<file path="src/rtl/mem_arbiter.sv">
// mem_arbiter: shares one synchronous-read RAM between two bus masters.
// Requests are serialised through IDLE -> ACCESS -> RESP. Each transaction
// returns a one-cycle ack and, for reads, a registered data word per port.
//
// Parameters:
//   AW  RAM address width (depth 2^AW words)
//   RR  1 = round-robin between ports, 0 = fixed priority (port 0 wins)
// Ports:
//   clk                   system clock, rising edge
//   reset                 asynchronous active-low reset
//   m0_cmd / m1_cmd       00 none, 01 read, 10 write, 11 none
//   m0_addr / m1_addr     word address; bit 8 set = unmapped
//   m0_wdata / m1_wdata   write data
//   m0_rdata / m1_rdata   registered read data per port
//   m0_ack / m1_ack       one-cycle completion pulse
//   busy                  high while not in IDLE
//   ram_addr/ram_din      RAM address / write data
//   ram_write             RAM write enable
//   ram_dout              RAM read data (one cycle after address)
module mem_arbiter #(
  parameter int unsigned AW = 8,
  parameter bit          RR = 1'b1
) (
  input  logic          clk,
  input  logic          reset,
  input  logic [1:0]    m0_cmd,
  input  logic [1:0]    m1_cmd,
  input  logic [8:0]    m0_addr,
  input  logic [8:0]    m1_addr,
  input  logic [15:0]   m0_wdata,
  input  logic [15:0]   m1_wdata,
  output logic [15:0]   m0_rdata,
  output logic [15:0]   m1_rdata,
  output logic          m0_ack,
  output logic          m1_ack,
  output logic          busy,
  output logic [AW-1:0] ram_addr,
  output logic [15:0]   ram_din,
  output logic          ram_write,
  input  logic [15:0]   ram_dout
);

  typedef enum logic [1:0] {
    IDLE   = 2'd0,
    ACCESS = 2'd1,
    RESP   = 2'd2
  } state_t;

  state_t          state_q, state_d;
  logic            owner_q, owner_d;   // 0 = port 0, 1 = port 1
  logic            wr_q, wr_d;         // latched cmd is a write
  logic            mapped_q, mapped_d;
  logic            last_q, last_d;     // port served most recently
  logic [AW-1:0]   ram_addr_q, ram_addr_d;
  logic [15:0]     ram_din_q, ram_din_d;
  logic [15:0]     m0_rdata_q, m0_rdata_d;
  logic [15:0]     m1_rdata_q, m1_rdata_d;

  logic            req0, req1, pick1;
  logic [1:0]      sel_cmd;
  logic [8:0]      sel_addr;
  logic [15:0]     sel_wdata;
  logic [15:0]     rd_data;

  assign req0 = (m0_cmd == 2'b01) || (m0_cmd == 2'b10);
  assign req1 = (m1_cmd == 2'b01) || (m1_cmd == 2'b10);

  // The RAM address/data registers double as the latched request fields:
  // loaded on grant, so they drive the RAM during ACCESS and simply hold
  // their value in every other state.
  always_comb begin
    state_d    = state_q;
    owner_d    = owner_q;
    wr_d       = wr_q;
    mapped_d   = mapped_q;
    last_d     = last_q;
    ram_addr_d = ram_addr_q;
    ram_din_d  = ram_din_q;
    m0_rdata_d = m0_rdata_q;
    m1_rdata_d = m1_rdata_q;
    pick1      = 1'b0;
    sel_cmd    = m0_cmd;
    sel_addr   = m0_addr;
    sel_wdata  = m0_wdata;
    rd_data    = '0;

    if (req0 && req1) begin
      // last_q == 1 means port 1 was served last, so port 0 gets the turn
      pick1 = RR ? ~last_q : 1'b0;
    end else begin
      pick1 = req1;
    end

    if (pick1) begin
      sel_cmd   = m1_cmd;
      sel_addr  = m1_addr;
      sel_wdata = m1_wdata;
    end

    unique case (state_q)
      IDLE: begin
        if (req0 || req1) begin
          owner_d    = pick1;
          wr_d       = (sel_cmd == 2'b10);
          mapped_d   = ~sel_addr[8];
          ram_addr_d = sel_addr[AW-1:0];
          ram_din_d  = sel_wdata;
          state_d    = ACCESS;
        end
      end
      ACCESS: begin
        state_d = RESP;
      end
      RESP: begin
        if (!wr_q) begin
          rd_data = mapped_q ? ram_dout : '0;
          if (owner_q) m1_rdata_d = rd_data;
          else         m0_rdata_d = rd_data;
        end
        last_d  = owner_q;
        state_d = IDLE;
      end
      default: begin
        state_d = IDLE;
      end
    endcase
  end

  always_ff @(posedge clk or negedge reset) begin
    if (!reset) begin
      state_q    <= IDLE;
      owner_q    <= 1'b0;
      wr_q       <= 1'b0;
      mapped_q   <= 1'b0;
      last_q     <= 1'b1;
      ram_addr_q <= '0;
      ram_din_q  <= '0;
      m0_rdata_q <= '0;
      m1_rdata_q <= '0;
    end else begin
      state_q    <= state_d;
      owner_q    <= owner_d;
      wr_q       <= wr_d;
      mapped_q   <= mapped_d;
      last_q     <= last_d;
      ram_addr_q <= ram_addr_d;
      ram_din_q  <= ram_din_d;
      m0_rdata_q <= m0_rdata_d;
      m1_rdata_q <= m1_rdata_d;
    end
  end

  // Decoded from state so that reset removes the write enable at once.
  assign ram_write = (state_q == ACCESS) && wr_q && mapped_q;
  assign m0_ack    = (state_q == RESP) && !owner_q;
  assign m1_ack    = (state_q == RESP) &&  owner_q;
  assign busy      = (state_q != IDLE);
  assign ram_addr  = ram_addr_q;
  assign ram_din   = ram_din_q;
  assign m0_rdata  = m0_rdata_q;
  assign m1_rdata  = m1_rdata_q;

endmodule

</file>
<file path="config.mk">
export PLATFORM = asap7
export DESIGN_NAME = mem_arbiter
export DESIGN_NICKNAME = d
export VERILOG_FILES = /design/src/rtl/mem_arbiter.sv
export SDC_FILE = /design/constraint.sdc
export NUM_CORES = 1
export LEC_CHECK = 0
export BUFFER_PORTS_ARGS = -buffer_cell BUFx2_ASAP7_75t_R
export CAP_MARGIN = 10
export CORE_MARGIN = 1
export CORE_UTILIZATION = 51
export CORNER = WC
export DETAILED_ROUTE_END_ITERATION = 12
export PLACE_DENSITY = 0.87
export SLEW_MARGIN = 20
export SYNTH_ARGS = -nofsm -noshare
export SYNTH_HDL_FRONTEND = slang
export SYNTH_SLANG_ARGS = --single-unit
</file>
<file path="constraint.sdc">
# times in ps, capacitances in fF
create_clock -name clk -period 430 [get_ports clk]
set_clock_uncertainty 15 [all_clocks]
set_input_delay 43 -clock clk [delete_from_list [all_inputs] [get_ports clk]]
set_output_delay 43 -clock clk [all_outputs]
set_load 2 [all_outputs]
</file>
* After elaboration in Yosys (flattened, before gate mapping) *
Index checks and enable logic that the tools add are counted.

word-level totals
  flip-flop bits (word level) = 62
  bits of input ports = 72
  output and inout bits = 60
  word-level logic and storage cells = 42

operators by class
  equality and inequality tests = 8
  multiplexer cells = 7
  bitwise gates (word level) = 4
  reduce and logical (&&, ||, !) cells = 14

operators by type and width
  operator                                                                count
  16-bit 2-to-1 mux                                                       2
  9-bit 2-to-1 mux                                                        1
  2-bit equality test (second input constant)                             4
  2-bit by 1-bit equality test with 1-bit output (second input constant)  3
  3-bit AND reduction                                                     2
  1-bit logical AND                                                       5
  2-bit 2-to-1 mux                                                        2
  1-bit inverter                                                          4
  2-bit case mux with 2 select lines                                      1
  1-bit logical OR                                                        3
  2-bit zero test                                                         1
  2-bit != test (second input constant)                                   1
  2-bit AND reduction                                                     1
  2-bit nonzero test                                                      1
  1-bit zero test                                                         1
  1-bit 2-to-1 mux                                                        1

* Logic depth before layout (Yosys ltp) *
Gate-level depths: netlist (run 1).

  depth in word-level cells = 6
  mapped depth = 6
  depth with buffers taken out = 4

* Worst setup path after synthesis (run 1) *
OpenSTA, ideal clock, no wires.

  kind = reg-to-reg
  from = register state_q[0]
  to = register m1_rdata_q[11], in the netlist m1_rdata[11]
  setup time = 34.1 ps
  arrival = 327.9 ps
  required time = 380.9 ps
  path slack = 53.0 ps
  cell stages (with the launch flop) = 6
  path buffers = 1
  clock period less this slack = 377.0 ps
  cell sequence = DFFASRHQNx1 INVx1 OR4x1 BUFx3 NAND2x1 OA21x2

between the ends
  cells in the longest elaborated chain, start to end = 2

ends and longest elaborated chain
  item                           line  RTL
  from (decl)                    49    state_t state_q, state_d;
  from (signal assigned)         141   state_q <= state_d;
  2-bit equality test            100   unique case (state_q)
  3-bit AND reduction (no line)  n/a
  to (signal assigned)           149   m1_rdata_q <= m1_rdata_d;
  to (decl)                      57    logic [15:0] m1_rdata_q, m1_rdata_d;

Every way passes these cells.
A chain may end at the register's enable or synchronous reset.

* Worst setup path after layout (run 1) *
  from = register state_q[0]
  to = register ram_din_q[15], in the netlist ram_din[15]

between the ends
  cells in the longest elaborated chain, start to end = 2

ends and longest elaborated chain
  item                           line  RTL
  2-bit zero test                100
  2-bit AND reduction (no line)  n/a
  to (signal assigned)           147   ram_din_q <= ram_din_d;
  to (decl)                      55    logic [15:0] ram_din_q, ram_din_d;

Every way passes these cells.

==> impl_metrics.prom, run 1 <==
# TYPE chip_impl_metric gauge
chip_impl_metric{name="grtUsagem3",unit="%"} 21.9
chip_impl_metric{name="num_antenna_cells",unit=""} 0
chip_impl_metric{name="wire_per_inst",unit="um"} 1.66
chip_impl_metric{name="total_number_of_h_tree_levels",unit=""} 3
chip_impl_metric{name="maximum_number_of_pins_on_one_net_before_global_route_repair",unit=""} 33
chip_impl_metric{name="drt_iter0_drc",unit=""} 74
chip_impl_metric{name="multi_input_comb_area",unit="um^2"} 17.6
chip_impl_metric{name="yosys_register_bits",unit=""} 62
chip_impl_metric{name="totalPowerFinal",unit="mW"} 0.802
chip_impl_info{name="cp_launch_type",value="flip-flop"} 1
chip_impl_metric{name="max_freq",unit="MHz"} 2420
chip_impl_metric{name="numPortBuffers",unit=""} 131
chip_impl_info{name="hold_class",value="input pin to asynchronous set/reset pin"} 1
chip_impl_metric{name="max_stage_delay",unit="ps"} 102
chip_impl_metric{name="syn_area_cell",unit="um^2"} 0.144
chip_impl_metric{name="place_hpwl",unit="um"} 752
chip_impl_metric{name="number_of_cells_produced_by_synthesis",unit=""} 319
chip_impl_metric{name="grt_first_pass_wirelength",unit="mm"} 1.78
chip_impl_metric{name="area_growth_syn_to_layout",unit="%"} 43.9
chip_impl_info{name="reg2reg_to",value="ram_din[15]"} 1
chip_impl_info{name="tritoncts_clock_tree",value="done"} 1
chip_impl_metric{name="r2r_cells",unit=""} 7
chip_impl_metric{name="fp.coreArea",unit="um^2"} 86.8
chip_impl_metric{name="final_core_util",unit="%"} 76.1
chip_impl_metric{name="route.vias.total",unit=""} 3858
chip_impl_metric{name="finish.cell_count_without_fillers",unit=""} 660
chip_impl_metric{name="die_area",unit="um^2"} 132
chip_impl_metric{name="place.detailed.instances",unit=""} 570
chip_impl_metric{name="drt_first_pass_iters",unit=""} 3
chip_impl_metric{name="postRouteWirelength",unit="mm"} 1.09
chip_impl_metric{name="power_density",unit="nW/um^2"} 12100
chip_impl_metric{name="num_rows",unit=""} 34
chip_impl_metric{name="setup_total_negative_slack",unit="ps"} 0
chip_impl_info{name="reg2reg_from",value="state_q[0]"} 1
chip_impl_metric{name="drc",unit=""} 0
chip_impl_info{name="worst_path_max_delay_cell",value="DFFASRHQNx1_ASAP7_75t_R"} 1
chip_impl_info{name="timing.setup.critical_path_class",value="flip-flop to flip-flop"} 1
chip_impl_metric{name="first_global_vias",unit=""} 3925
chip_impl_info{name="rsz0062_at_grt",value="false"} 1
chip_impl_metric{name="cp_max_fo",unit=""} 17
chip_impl_metric{name="setup_violations",unit=""} 0
chip_impl_metric{name="clock_buffer_count_from_cts",unit=""} 9
chip_impl_metric{name="io_pins",unit=""} 132
chip_impl_metric{name="nets",unit=""} 659
chip_impl_metric{name="cts.path.max_buffers",unit=""} 2
chip_impl_metric{name="grt_overflow",unit=""} 0
chip_impl_metric{name="cp.arrival",unit="ps"} 465
chip_impl_metric{name="worst-endpoint-required",unit="ps"} 481
chip_impl_metric{name="synth.yosys.seq_area_share",unit="%"} 51.2
chip_impl_metric{name="cts.reportedPaths.clkPinSlew",unit="ps"} 52
chip_impl_metric{name="grtUsagem4",unit="%"} 3.01
chip_impl_metric{name="gp_routability_congestion",unit=""} 0.536
chip_impl_info{name="path_cells",value="BUFx2 > NAND2x2 > AO21x1 > BUFx3 > AO21x1 > OA22x2 > BUFx2"} 1
chip_impl_metric{name="nFillCells",unit=""} 436
chip_impl_metric{name="post_synth_design_cell_area",unit="um^2"} 45.9
chip_impl_metric{name="synth.lib_cells_used.distinct",unit=""} 26
chip_impl_metric{name="power.static_leakage",unit="nW"} 634
chip_impl_metric{name="drive_above_1_share",unit="%"} 53.9
chip_impl_info{name="endpoint_kind",value="flip-flop"} 1
chip_impl_metric{name="timing_hold_violations_final",unit=""} 0
chip_impl_metric{name="reg2reg_setup_slack",unit="ps"} 16
chip_impl_metric{name="timing_worst_slew_pin_value",unit="ps"} 208
chip_impl_metric{name="route.detailed.vias_per_inst",unit=""} 5.85
chip_impl_metric{name="combined_flip_flop_and_latch_cell_area",unit="um^2"} 23.5
chip_impl_metric{name="finalWorstPathRequiredPeriod",unit="ps"} 414
chip_impl_metric{name="synthesis.yosys.warnings",unit=""} 1
chip_impl_metric{name="start_util",unit="%"} 52.9
chip_impl_metric{name="m2_usage",unit="%"} 20.3
chip_impl_info{name="global_route.peak_usage_layer",value="M3"} 1
chip_impl_metric{name="grt.total_usage",unit="%"} 10.4
chip_impl_metric{name="final.period_utilization",unit="%"} 96.2
chip_impl_metric{name="clk-insertion-delay-late",unit="ps"} 93
chip_impl_metric{name="final_slew_viol_count",unit=""} 0
chip_impl_metric{name="die_x",unit="um"} 11.5
chip_impl_info{name="root_buffer",value="BUFx2_ASAP7_75t_R"} 1
chip_impl_metric{name="floorplan.die.height",unit="um"} 11.5
chip_impl_metric{name="slew_headroom",unit="%"} 35.0
chip_impl_metric{name="cts.sinks",unit=""} 62
chip_impl_metric{name="peakVddDrop",unit="V"} 0.00397
chip_impl_metric{name="antenna_left",unit=""} 0
chip_impl_metric{name="maxCapViolations",unit=""} 0
chip_impl_info{name="status",value="complete, no violations"} 1
==> worst max-delay path, delay by kind of cell, from the launching register on <==
family | cells | cell delay (ps)
and+or+nand+nor | 1 | 21
AOI/OAI and AO/OA | 3 | 116
DFF | 1 | 102
buffers and inverters | 3 | 131
==> through the flow <==
step                      area, um^2  hold slack, ps  setup WS (ps)
after detailed placement        58.9            55.0           40.3
after global placement          58.9            55.5           45.1
after floorplan                 48.6           -14.8           53.0
final                           66.0            6.33           16.4
after CTS                       66.0            6.28           4.89
after global routing            66.0            1.37           5.48
==> sequential cells by signal (all words and copies together), names as in the netlist, 2 cells and up <==
name      count
m0_rdata     16
m1_rdata     16
ram_addr      8
ram_din      16
state_q       2
==> layout by cell type, fill, tap and decap left out <==
master,netlist,layout
AND2x2_ASAP7_75t_R,42,42
AND3x1_ASAP7_75t_R,1,1
AND4x2_ASAP7_75t_R,1,1
AO21x1_ASAP7_75t_R,43,43
AO22x2_ASAP7_75t_R,1,1
AOI21x1_ASAP7_75t_R,1,1
BUFx10_ASAP7_75t_R,0,3
BUFx2_ASAP7_75t_R,5,218
BUFx3_ASAP7_75t_R,7,3
BUFx5_ASAP7_75t_R,0,3
BUFx8_ASAP7_75t_R,0,1
DFFASRHQNx1_ASAP7_75t_R,62,62
INVx1_ASAP7_75t_R,63,62
INVx2_ASAP7_75t_R,0,1
INVx4_ASAP7_75t_R,1,2
NAND2x1_ASAP7_75t_R,17,17
NAND2x2_ASAP7_75t_R,1,1
NOR2x1_ASAP7_75t_R,18,18
OA211x2_ASAP7_75t_R,1,1
OA21x2_ASAP7_75t_R,17,17
OA22x2_ASAP7_75t_R,24,24
OAI21x1_ASAP7_75t_R,1,1
OAI22x1_ASAP7_75t_R,2,2
OR4x1_ASAP7_75t_R,2,2
TIEHIx1_ASAP7_75t_R,1,62
XNOR2x1_ASAP7_75t_R,2,2
XOR2x2_ASAP7_75t_R,1,1
==> worst max path at each step <==
| stage | startpoint | to |
|---|---|---|
| after floorplan | state_q[0] | m1_rdata[11] |
| after global placement | state_q[1] | ram_din[7] |
| after detailed placement | state_q[1] | ram_din[7] |
| after CTS | state_q[0] | ram_din[1] |
| after global routing | state_q[1] | ram_write |
| final | state_q[0] | ram_din[15] |
==> where the power goes <==
group	leakage (nW)	total, mW	internal [mW]	switching [mW]
Sequential	149	0.277	0.236	0.0404
Clock	27.8	0.0973	0.0497	0.0476
Combinational	457	0.428	0.225	0.202
==> Yosys cell counts, drive strengths merged <==
| library cell | count | area share [%] |
|---|---|---|
| OA21 | 17 | 3.8 |
| NOR2 | 18 | 3.4 |
| INV | 64 | 6.2 |
| XNOR2 | 2 | 0.76 |
| BUF | 17 | 4.2 |
| OAI21 | 1 | 0.25 |
| AND4 | 1 | 0.25 |
| AND3 | 1 | 0.19 |
| TIEHI | 1 | 0.095 |
| AND2 | 42 | 8.0 |
| OA22 | 24 | 7.6 |
| DFFASRHQN | 62 | 51 |
| XOR2 | 1 | 0.35 |
| AO22 | 1 | 0.32 |
| AOI21 | 1 | 0.25 |
| NAND2 | 18 | 3.6 |
| OAI22 | 2 | 0.64 |
| OR4 | 2 | 0.44 |
| AO21 | 43 | 8.2 |
| OA211 | 1 | 0.25 |
==> cell families (layout without fill, tap and decap cells) <==
kind of cell              after synthesis  after routing  synth area share, %
AOI/OAI and AO/OA                      90             90                 21.3
and+or+nand+nor                        82             82                 15.9
buffers and inverters                  81            293                 10.4
DFF                                    62             62                 51.2
xor gates and xnor gates                3              3                 1.11
other                                   1             62               0.0953
==> area by class of cell <==
class / count / area share (%)
sequential: 62 / 35.6
multi-input combinational: 175 / 26.6
timing repair buffer: 213 / 23.8
inverter: 64 / 4.33
tie: 62 / 4.11
tap: 68 / 3.00
clock buffer: 15 / 2.41
clock inverter: 1 / 0.133
==> per-layer routing <==
| metal | vias up | routed length, um |
|---|---|---|
| M1 | 1473 | - |
| M2 | 1973 | 331 |
| M3 | 320 | 562 |
| M4 | 92 | 114 |
| M5 | 0 | 86 |
| M6 | 0 | 0 |
| M7 | - | 0 |
==> timing repair <==
action	CTS	global route
endpoints found under the setup margin	1	5
setup buffers	1	0
endpoints found under the hold margin	88	0
gates resized for setup	0	3
hold buffers	73	0
Note: power is estimated with default switching activity, not from simulation.
==> inputs of run 2 (changes only) <==
Settings changed: CTS_BUF_LIST set to BUFx16f_ASAP7_75t_R.
==> impl_metrics.prom, run 2 (same netlist as run 1, synthesis figures left out) <==
# TYPE chip_impl_metric gauge
chip_impl_metric{name="gp_routability_congestion",unit=""} 0.536
chip_impl_metric{name="final_slew_viol_count",unit=""} 0
chip_impl_metric{name="slew_headroom",unit="%"} 48.8
chip_impl_metric{name="numPortBuffers",unit=""} 131
chip_impl_metric{name="floorplan.die.height",unit="um"} 11.5
chip_impl_info{name="endpoint_kind",value="flip-flop"} 1
chip_impl_metric{name="clock_buffer_count_from_cts",unit=""} 9
chip_impl_metric{name="clk-insertion-delay-late",unit="ps"} 63
chip_impl_metric{name="timing_worst_slew_pin_value",unit="ps"} 164
chip_impl_metric{name="route.detailed.vias_per_inst",unit=""} 5.95
chip_impl_metric{name="worstPathBufferInverterCount",unit=""} 1
chip_impl_metric{name="cp_max_fo",unit=""} 17
chip_impl_metric{name="drt_iter0_drc",unit=""} 112
chip_impl_metric{name="io_pins",unit=""} 132
chip_impl_info{name="timing.critical_path.mode_cell",value="AO21x1_ASAP7_75t_R"} 1
chip_impl_metric{name="cts.path.max_buffers",unit=""} 2
chip_impl_info{name="rsz0062_at_grt",value="false"} 1
chip_impl_metric{name="die_x",unit="um"} 11.5
chip_impl_metric{name="die_area",unit="um^2"} 132
chip_impl_info{name="path_cells",value="NAND2x2 > AO21x1 > BUFx2 > AO21x1 > OA22x2"} 1
chip_impl_metric{name="postRouteWirelength",unit="um"} 981
chip_impl_metric{name="num_antenna_cells",unit=""} 0
chip_impl_metric{name="area_growth_syn_to_layout",unit="%"} 35.7
chip_impl_metric{name="finalWorstPathRequiredPeriod",unit="ps"} 395
chip_impl_metric{name="grt_first_pass_wirelength",unit="mm"} 1.59
chip_impl_metric{name="nets",unit=""} 586
chip_impl_info{name="status",value="complete, no violations"} 1
chip_impl_metric{name="drc",unit=""} 0
chip_impl_metric{name="power_density",unit="nW/um^2"} 13600
chip_impl_metric{name="power.static_leakage",unit="nW"} 605
chip_impl_metric{name="wire_per_inst",unit="um"} 1.67
chip_impl_metric{name="max_freq",unit="MHz"} 2530
chip_impl_metric{name="drive_above_1_share",unit="%"} 46.8
chip_impl_metric{name="peakVddDrop",unit="V"} 0.00434
chip_impl_metric{name="grt.total_usage",unit="%"} 9.29
chip_impl_metric{name="maxCapViolations",unit=""} 0
chip_impl_metric{name="setup_total_negative_slack",unit="ps"} 0
chip_impl_info{name="cpLargestDelayFamily",value="compound AO/OA/AOI/OAI gates"} 1
chip_impl_info{name="hold_class",value="input pin to flip-flop"} 1
chip_impl_info{name="min_to",value="mapped_q"} 1
chip_impl_info{name="reg2reg_to",value="ram_din[7]"} 1
chip_impl_metric{name="start_util",unit="%"} 52.9
chip_impl_metric{name="drt_first_pass_iters",unit=""} 2
chip_impl_metric{name="setup_violations",unit=""} 0
chip_impl_info{name="timing.setup.critical_path_class",value="flip-flop to flip-flop"} 1
chip_impl_metric{name="maximum_number_of_pins_on_one_net_before_global_route_repair",unit=""} 33
chip_impl_info{name="root_buffer",value="BUFx16f_ASAP7_75t_R"} 1
chip_impl_metric{name="max_stage_delay",unit="ps"} 112
chip_impl_info{name="worst_path_max_delay_cell",value="DFFASRHQNx1_ASAP7_75t_R"} 1
chip_impl_info{name="tritoncts_clock_tree",value="done"} 1
chip_impl_info{name="commonest_cells_after_routing_fill_and_taps_aside",value="136 x BUFx2_ASAP7_75t_R, 65 x INVx1_ASAP7_75t_R, 62 x DFFASRHQNx1_ASAP7_75t_R, 62 x TIEHIx1_ASAP7_75t_R, 43 x AO21x1_ASAP7_75t_R"} 1
chip_impl_info{name="most_common_cell_after_layout_fill_and_taps_aside",value="BUFx2_ASAP7_75t_R"} 1
chip_impl_metric{name="route.vias.total",unit=""} 3491
chip_impl_metric{name="fp.coreArea",unit="um^2"} 86.8
chip_impl_metric{name="total_number_of_h_tree_levels",unit=""} 3
chip_impl_metric{name="worst_hold_path.num_cells",unit=""} 3
chip_impl_info{name="reg2reg_from",value="state_q[1]"} 1
chip_impl_metric{name="num_rows",unit=""} 34
chip_impl_metric{name="antenna_left",unit=""} 0
chip_impl_metric{name="cts.reportedPaths.clkPinSlew",unit="ps"} 14
chip_impl_metric{name="nFillCells",unit=""} 471
chip_impl_info{name="min-delay-start",value="m0_addr[8]"} 1
chip_impl_info{name="cp_launch_type",value="flip-flop"} 1
chip_impl_metric{name="r2r_cells",unit=""} 5
chip_impl_metric{name="cts.sinks",unit=""} 62
chip_impl_metric{name="first_global_vias",unit=""} 3586
chip_impl_metric{name="final.period_utilization",unit="%"} 91.9
chip_impl_metric{name="grt_overflow",unit=""} 0
chip_impl_metric{name="cp.arrival",unit="ps"} 410
chip_impl_metric{name="timing_hold_violations_final",unit=""} 0
chip_impl_metric{name="worst-endpoint-required",unit="ps"} 445
chip_impl_metric{name="place_hpwl",unit="um"} 752
chip_impl_metric{name="post-cts-setup-buffers",unit=""} 0
chip_impl_metric{name="final_core_util",unit="%"} 71.8
chip_impl_metric{name="reg2reg_setup_slack",unit="ps"} 35
==> run 2: changes by cell type in the layout (fill, tap and decap cells not counted) <==
| cell | change |
|---|---|
| BUFx8_ASAP7_75t_R | -1 |
| BUFx3_ASAP7_75t_R | -2 |
| INVx1_ASAP7_75t_R | +3 |
| BUFx2_ASAP7_75t_R | -82 |
| INVx2_ASAP7_75t_R | +3 |
| BUFx16f_ASAP7_75t_R | +9 |
| BUFx10_ASAP7_75t_R | -3 |
==> run 2: worst max-delay path by stage <==
stage / startpoint / endpoint / slack (ps) / cells after the start
6_report: state_q[1] / ram_din[7] / 35 / 5
5_1_grt: state_q[1] / ram_din[12] / 24 / 5
4_1_cts: state_q[1] / ram_din[7] / 36 / 5
3_5_place_dp: state_q[1] / ram_din[7] / 40 / 5
3_3_place_gp: state_q[1] / ram_din[7] / 45 / 5
2_1_floorplan: state_q[0] / m1_rdata[11] / 53 / 5
==> run 2: report_power, final <==
group | internal, mW | switching, mW | leakage, nW
Sequential | 0.239 | 0.0408 | 149
Combinational | 0.203 | 0.192 | 387
Clock | 0.115 | 0.0596 | 68.6
Total | 0.557 | 0.292 | 605
==> run 2: layout make-up <==
cell class	instances	area, um^2	share of cell area (%)
sequential	62	23.5	37.7
multi-input combinational	175	17.6	28.2
tap	68	1.98	3.18
tie	62	2.71	4.35
clock buffer	9	2.89	4.64
clock inverter	7	0.408	0.656
inverter	64	2.84	4.57
timing repair buffer	140	10.4	16.6
==> run 2: repair_timing <==
item	4_1_cts	5_1_grt
gates resized for setup	0	0
endpoints found under the hold margin	29	0
hold buffers	1	0
==> run 2: through the flow <==
step	cells	hold slack (ps)	power [mW]	area, um^2	setup slack [ps]
after global routing	587	3.14	0.879	62.3	23.7
after CTS	587	2.73	0.853	62.3	36.3
final	587	4.31	0.849	62.3	35.0
after global placement	570	55.5	0.670	58.9	45.1
after floorplan	380	-14.8	0.585	48.6	53.0
after detailed placement	570	55.0	0.677	58.9	40.3
==> run 2: metal layers <==
metal  wire length (um)  up-vias  global-route usage (%)
M6                    0        0                       0
M1                    -     1328                       -
M2                  328     1802                    18.8
M7                    0        -                       0
M3                  457      265                    18.0
M4                   98       96                    3.16
M5                   96        0                    6.06
==> run 2: worst min-delay path: stages <==
cell and delay, ps:
BUFx2_ASAP7_75t_R 20, AND2x2_ASAP7_75t_R 28, OAI22x1_ASAP7_75t_R 12
==> inputs of run 3 (changes only) <==
Settings changed: CORE_UTILIZATION 51 to 46, PLACE_DENSITY 0.87 to 0.83.
Clock period 430 ps to 330 ps, I/O delays scaled along.
==> impl_metrics.prom, run 3 (same netlist as run 1, synthesis figures left out) <==
# TYPE chip_impl_metric gauge
chip_impl_info{name="status",value="complete, but fails checks"} 1
chip_impl_info{name="failed_checks",value="setup timing"} 1
chip_impl_metric{name="gp_routability_congestion",unit=""} 0.543
chip_impl_metric{name="maxCapViolations",unit=""} 0
chip_impl_metric{name="timing_hold_violations_final",unit=""} 0
chip_impl_metric{name="total_number_of_h_tree_levels",unit=""} 3
chip_impl_metric{name="die_x",unit="um"} 12.0
chip_impl_metric{name="num_antenna_cells",unit=""} 0
chip_impl_info{name="reg2reg_from",value="state_q[1]"} 1
chip_impl_metric{name="start_util",unit="%"} 47.5
chip_impl_metric{name="max_freq",unit="MHz"} 2710
chip_impl_metric{name="drive_above_1_share",unit="%"} 51.8
chip_impl_metric{name="num_rows",unit=""} 36
chip_impl_metric{name="place_hpwl",unit="um"} 801
chip_impl_metric{name="final.period_utilization",unit="%"} 112
chip_impl_metric{name="area_growth_syn_to_layout",unit="%"} 46.4
chip_impl_metric{name="peakVddDrop",unit="V"} 0.00678
chip_impl_info{name="timing.setup.critical_path_class",value="flip-flop to flip-flop"} 1
chip_impl_metric{name="setup_violations",unit=""} 48
chip_impl_metric{name="maximum_number_of_pins_on_one_net_before_global_route_repair",unit=""} 24
chip_impl_info{name="rsz0062_at_grt",value="true"} 1
chip_impl_metric{name="route.vias.total",unit=""} 3674
chip_impl_metric{name="route.detailed.vias_per_inst",unit=""} 5.87
chip_impl_metric{name="clock_buffer_count_from_cts",unit=""} 9
chip_impl_metric{name="drt_first_pass_iters",unit=""} 3
chip_impl_info{name="most_common_cell_after_layout_fill_and_taps_aside",value="BUFx2_ASAP7_75t_R"} 1
chip_impl_metric{name="drt_iter0_drc",unit=""} 85
chip_impl_metric{name="cp_max_fo",unit=""} 11
chip_impl_metric{name="nFillCells",unit=""} 490
chip_impl_metric{name="r2r_cells",unit=""} 5
chip_impl_info{name="reg2reg_to",value="m1_rdata[9]"} 1
chip_impl_metric{name="cts.sinks",unit=""} 62
chip_impl_metric{name="slew_headroom",unit="%"} 50.6
chip_impl_metric{name="grt_overflow",unit=""} 0
chip_impl_metric{name="postLayoutCellArea",unit="um^2"} 67.2
chip_impl_info{name="tritoncts_clock_tree",value="done"} 1
chip_impl_metric{name="power_density",unit="nW/um^2"} 17800
chip_impl_info{name="root_buffer",value="BUFx16f_ASAP7_75t_R"} 1
chip_impl_metric{name="floorplan.die.height",unit="um"} 12.0
chip_impl_info{name="commonest_cells_after_routing_fill_and_taps_aside",value="144 x BUFx2_ASAP7_75t_R, 63 x INVx1_ASAP7_75t_R, 62 x DFFASRHQNx1_ASAP7_75t_R, 62 x TIEHIx1_ASAP7_75t_R"} 1
chip_impl_metric{name="worst-endpoint-required",unit="ps"} 346
chip_impl_metric{name="placedInstanceArea",unit="um^2"} 60.6
chip_impl_metric{name="cp.arrival",unit="ps"} 386
chip_impl_metric{name="die_area",unit="um^2"} 144
chip_impl_metric{name="first_global_vias",unit=""} 3776
chip_impl_metric{name="antenna_left",unit=""} 0
chip_impl_metric{name="postRouteWirelength",unit="mm"} 1.10
chip_impl_metric{name="grt_first_pass_wirelength",unit="mm"} 1.76
chip_impl_metric{name="final_slew_viol_count",unit=""} 0
chip_impl_metric{name="cts.reportedPaths.clkPinSlew",unit="ps"} 14
chip_impl_metric{name="fp.coreArea",unit="um^2"} 96.6
chip_impl_metric{name="numPortBuffers",unit=""} 131
chip_impl_info{name="cp_launch_type",value="flip-flop"} 1
chip_impl_metric{name="totalPowerFinal",unit="mW"} 1.20
chip_impl_info{name="hold_class",value="input pin to asynchronous set/reset pin"} 1
chip_impl_metric{name="io_pins",unit=""} 132
chip_impl_metric{name="nets",unit=""} 621
chip_impl_metric{name="setup_slack",unit="ps"} -39.6
chip_impl_metric{name="finalWorstPathRequiredPeriod",unit="ps"} 370
chip_impl_metric{name="clk-insertion-delay-late",unit="ps"} 63
chip_impl_info{name="endpoint_kind",value="flip-flop"} 1
chip_impl_metric{name="grt.total_usage",unit="%"} 9.40
chip_impl_metric{name="cts.path.max_buffers",unit=""} 2
chip_impl_metric{name="power.static_leakage",unit="nW"} 712
chip_impl_metric{name="drc",unit=""} 0
chip_impl_metric{name="wire_per_inst",unit="um"} 1.76
chip_impl_metric{name="reg2reg_setup_slack",unit="ps"} -40
chip_impl_metric{name="timing_worst_slew_pin_value",unit="ps"} 158
## run 3: metrics by stage
step	setup slack, ps	TNS [ps]	instances	hold slack, ps	util (%)
floorplan	-38.4	-1389	380	-24.8	-
finish	-39.6	-1373	626	12.1	69.6
CTS	-35.3	-1187	623	10.8	68.9
detailed placement	-17.6	-662	589	40.5	62.7
global placement	-12.2	-434	589	40.3	62.7
global route	-46.5	-1690	626	11.4	69.6
## run 3: worst max-delay path by stage
stage | startpoint | cells after the start | end | slack, ps
floorplan | state_q[0] | 5 | m1_rdata[10] | -38
global placement | state_q[1] | 4 | m1_rdata[11] | -12
detailed placement | state_q[1] | 4 | m1_rdata[3] | -18
CTS | state_q[1] | 5 | m1_rdata[0] | -35
global route | state_q[1] | 6 | ram_addr[3] | -47
finish | state_q[1] | 5 | m1_rdata[9] | -40
## run 3: layer usage
layer	routed length, um	vias up	track usage [%]	share of wire (%)
M7	0	-	0	0
M3	519	258	18.0	47
M2	372	1927	19.8	34
M1	-	1397	-	-
M6	0	0	0	0
M4	107	92	2.82	9.7
M5	100	0	5.84	9.1
## run 3: timing repair
action / 4_1_cts / 5_1_grt
hold buffers: 6 / 0
cloned: 7 / 0
gates resized for setup: 38 / 7
endpoints found under the hold margin: 25 / 0
pin swaps: 9 / 4
endpoints found under the setup margin: 61 / 60
setup buffers: 5 / 4
## run 3: critical path: stages (launching register included)
cell and delay (ps):
DFFASRHQNx1_ASAP7_75t_R 98, BUFx3_ASAP7_75t_R 44, OR4x1_ASAP7_75t_R 74, BUFx6f_ASAP7_75t_R 49, NAND2x1_ASAP7_75t_R 20, OA21x2_ASAP7_75t_R 35
## run 3: where the power goes
part           switching, mW  internal (mW)
logic                  0.284          0.321
clock network         0.0855          0.155
registers             0.0484          0.303
## run 3: final cells by class
class                      instances  area [um^2]  share of cell area (%)
clock buffer                       9         2.89                    4.30
clock inverter                     7        0.612                   0.912
inverter                          64         2.96                    4.41
multi-input combinational        175         17.9                    26.7
sequential                        62         23.5                    35.0
tap                               72         2.10                    3.13
tie                               62         2.71                    4.04
timing repair buffer             172         14.0                    20.8
timing repair inverter             3        0.452                   0.673
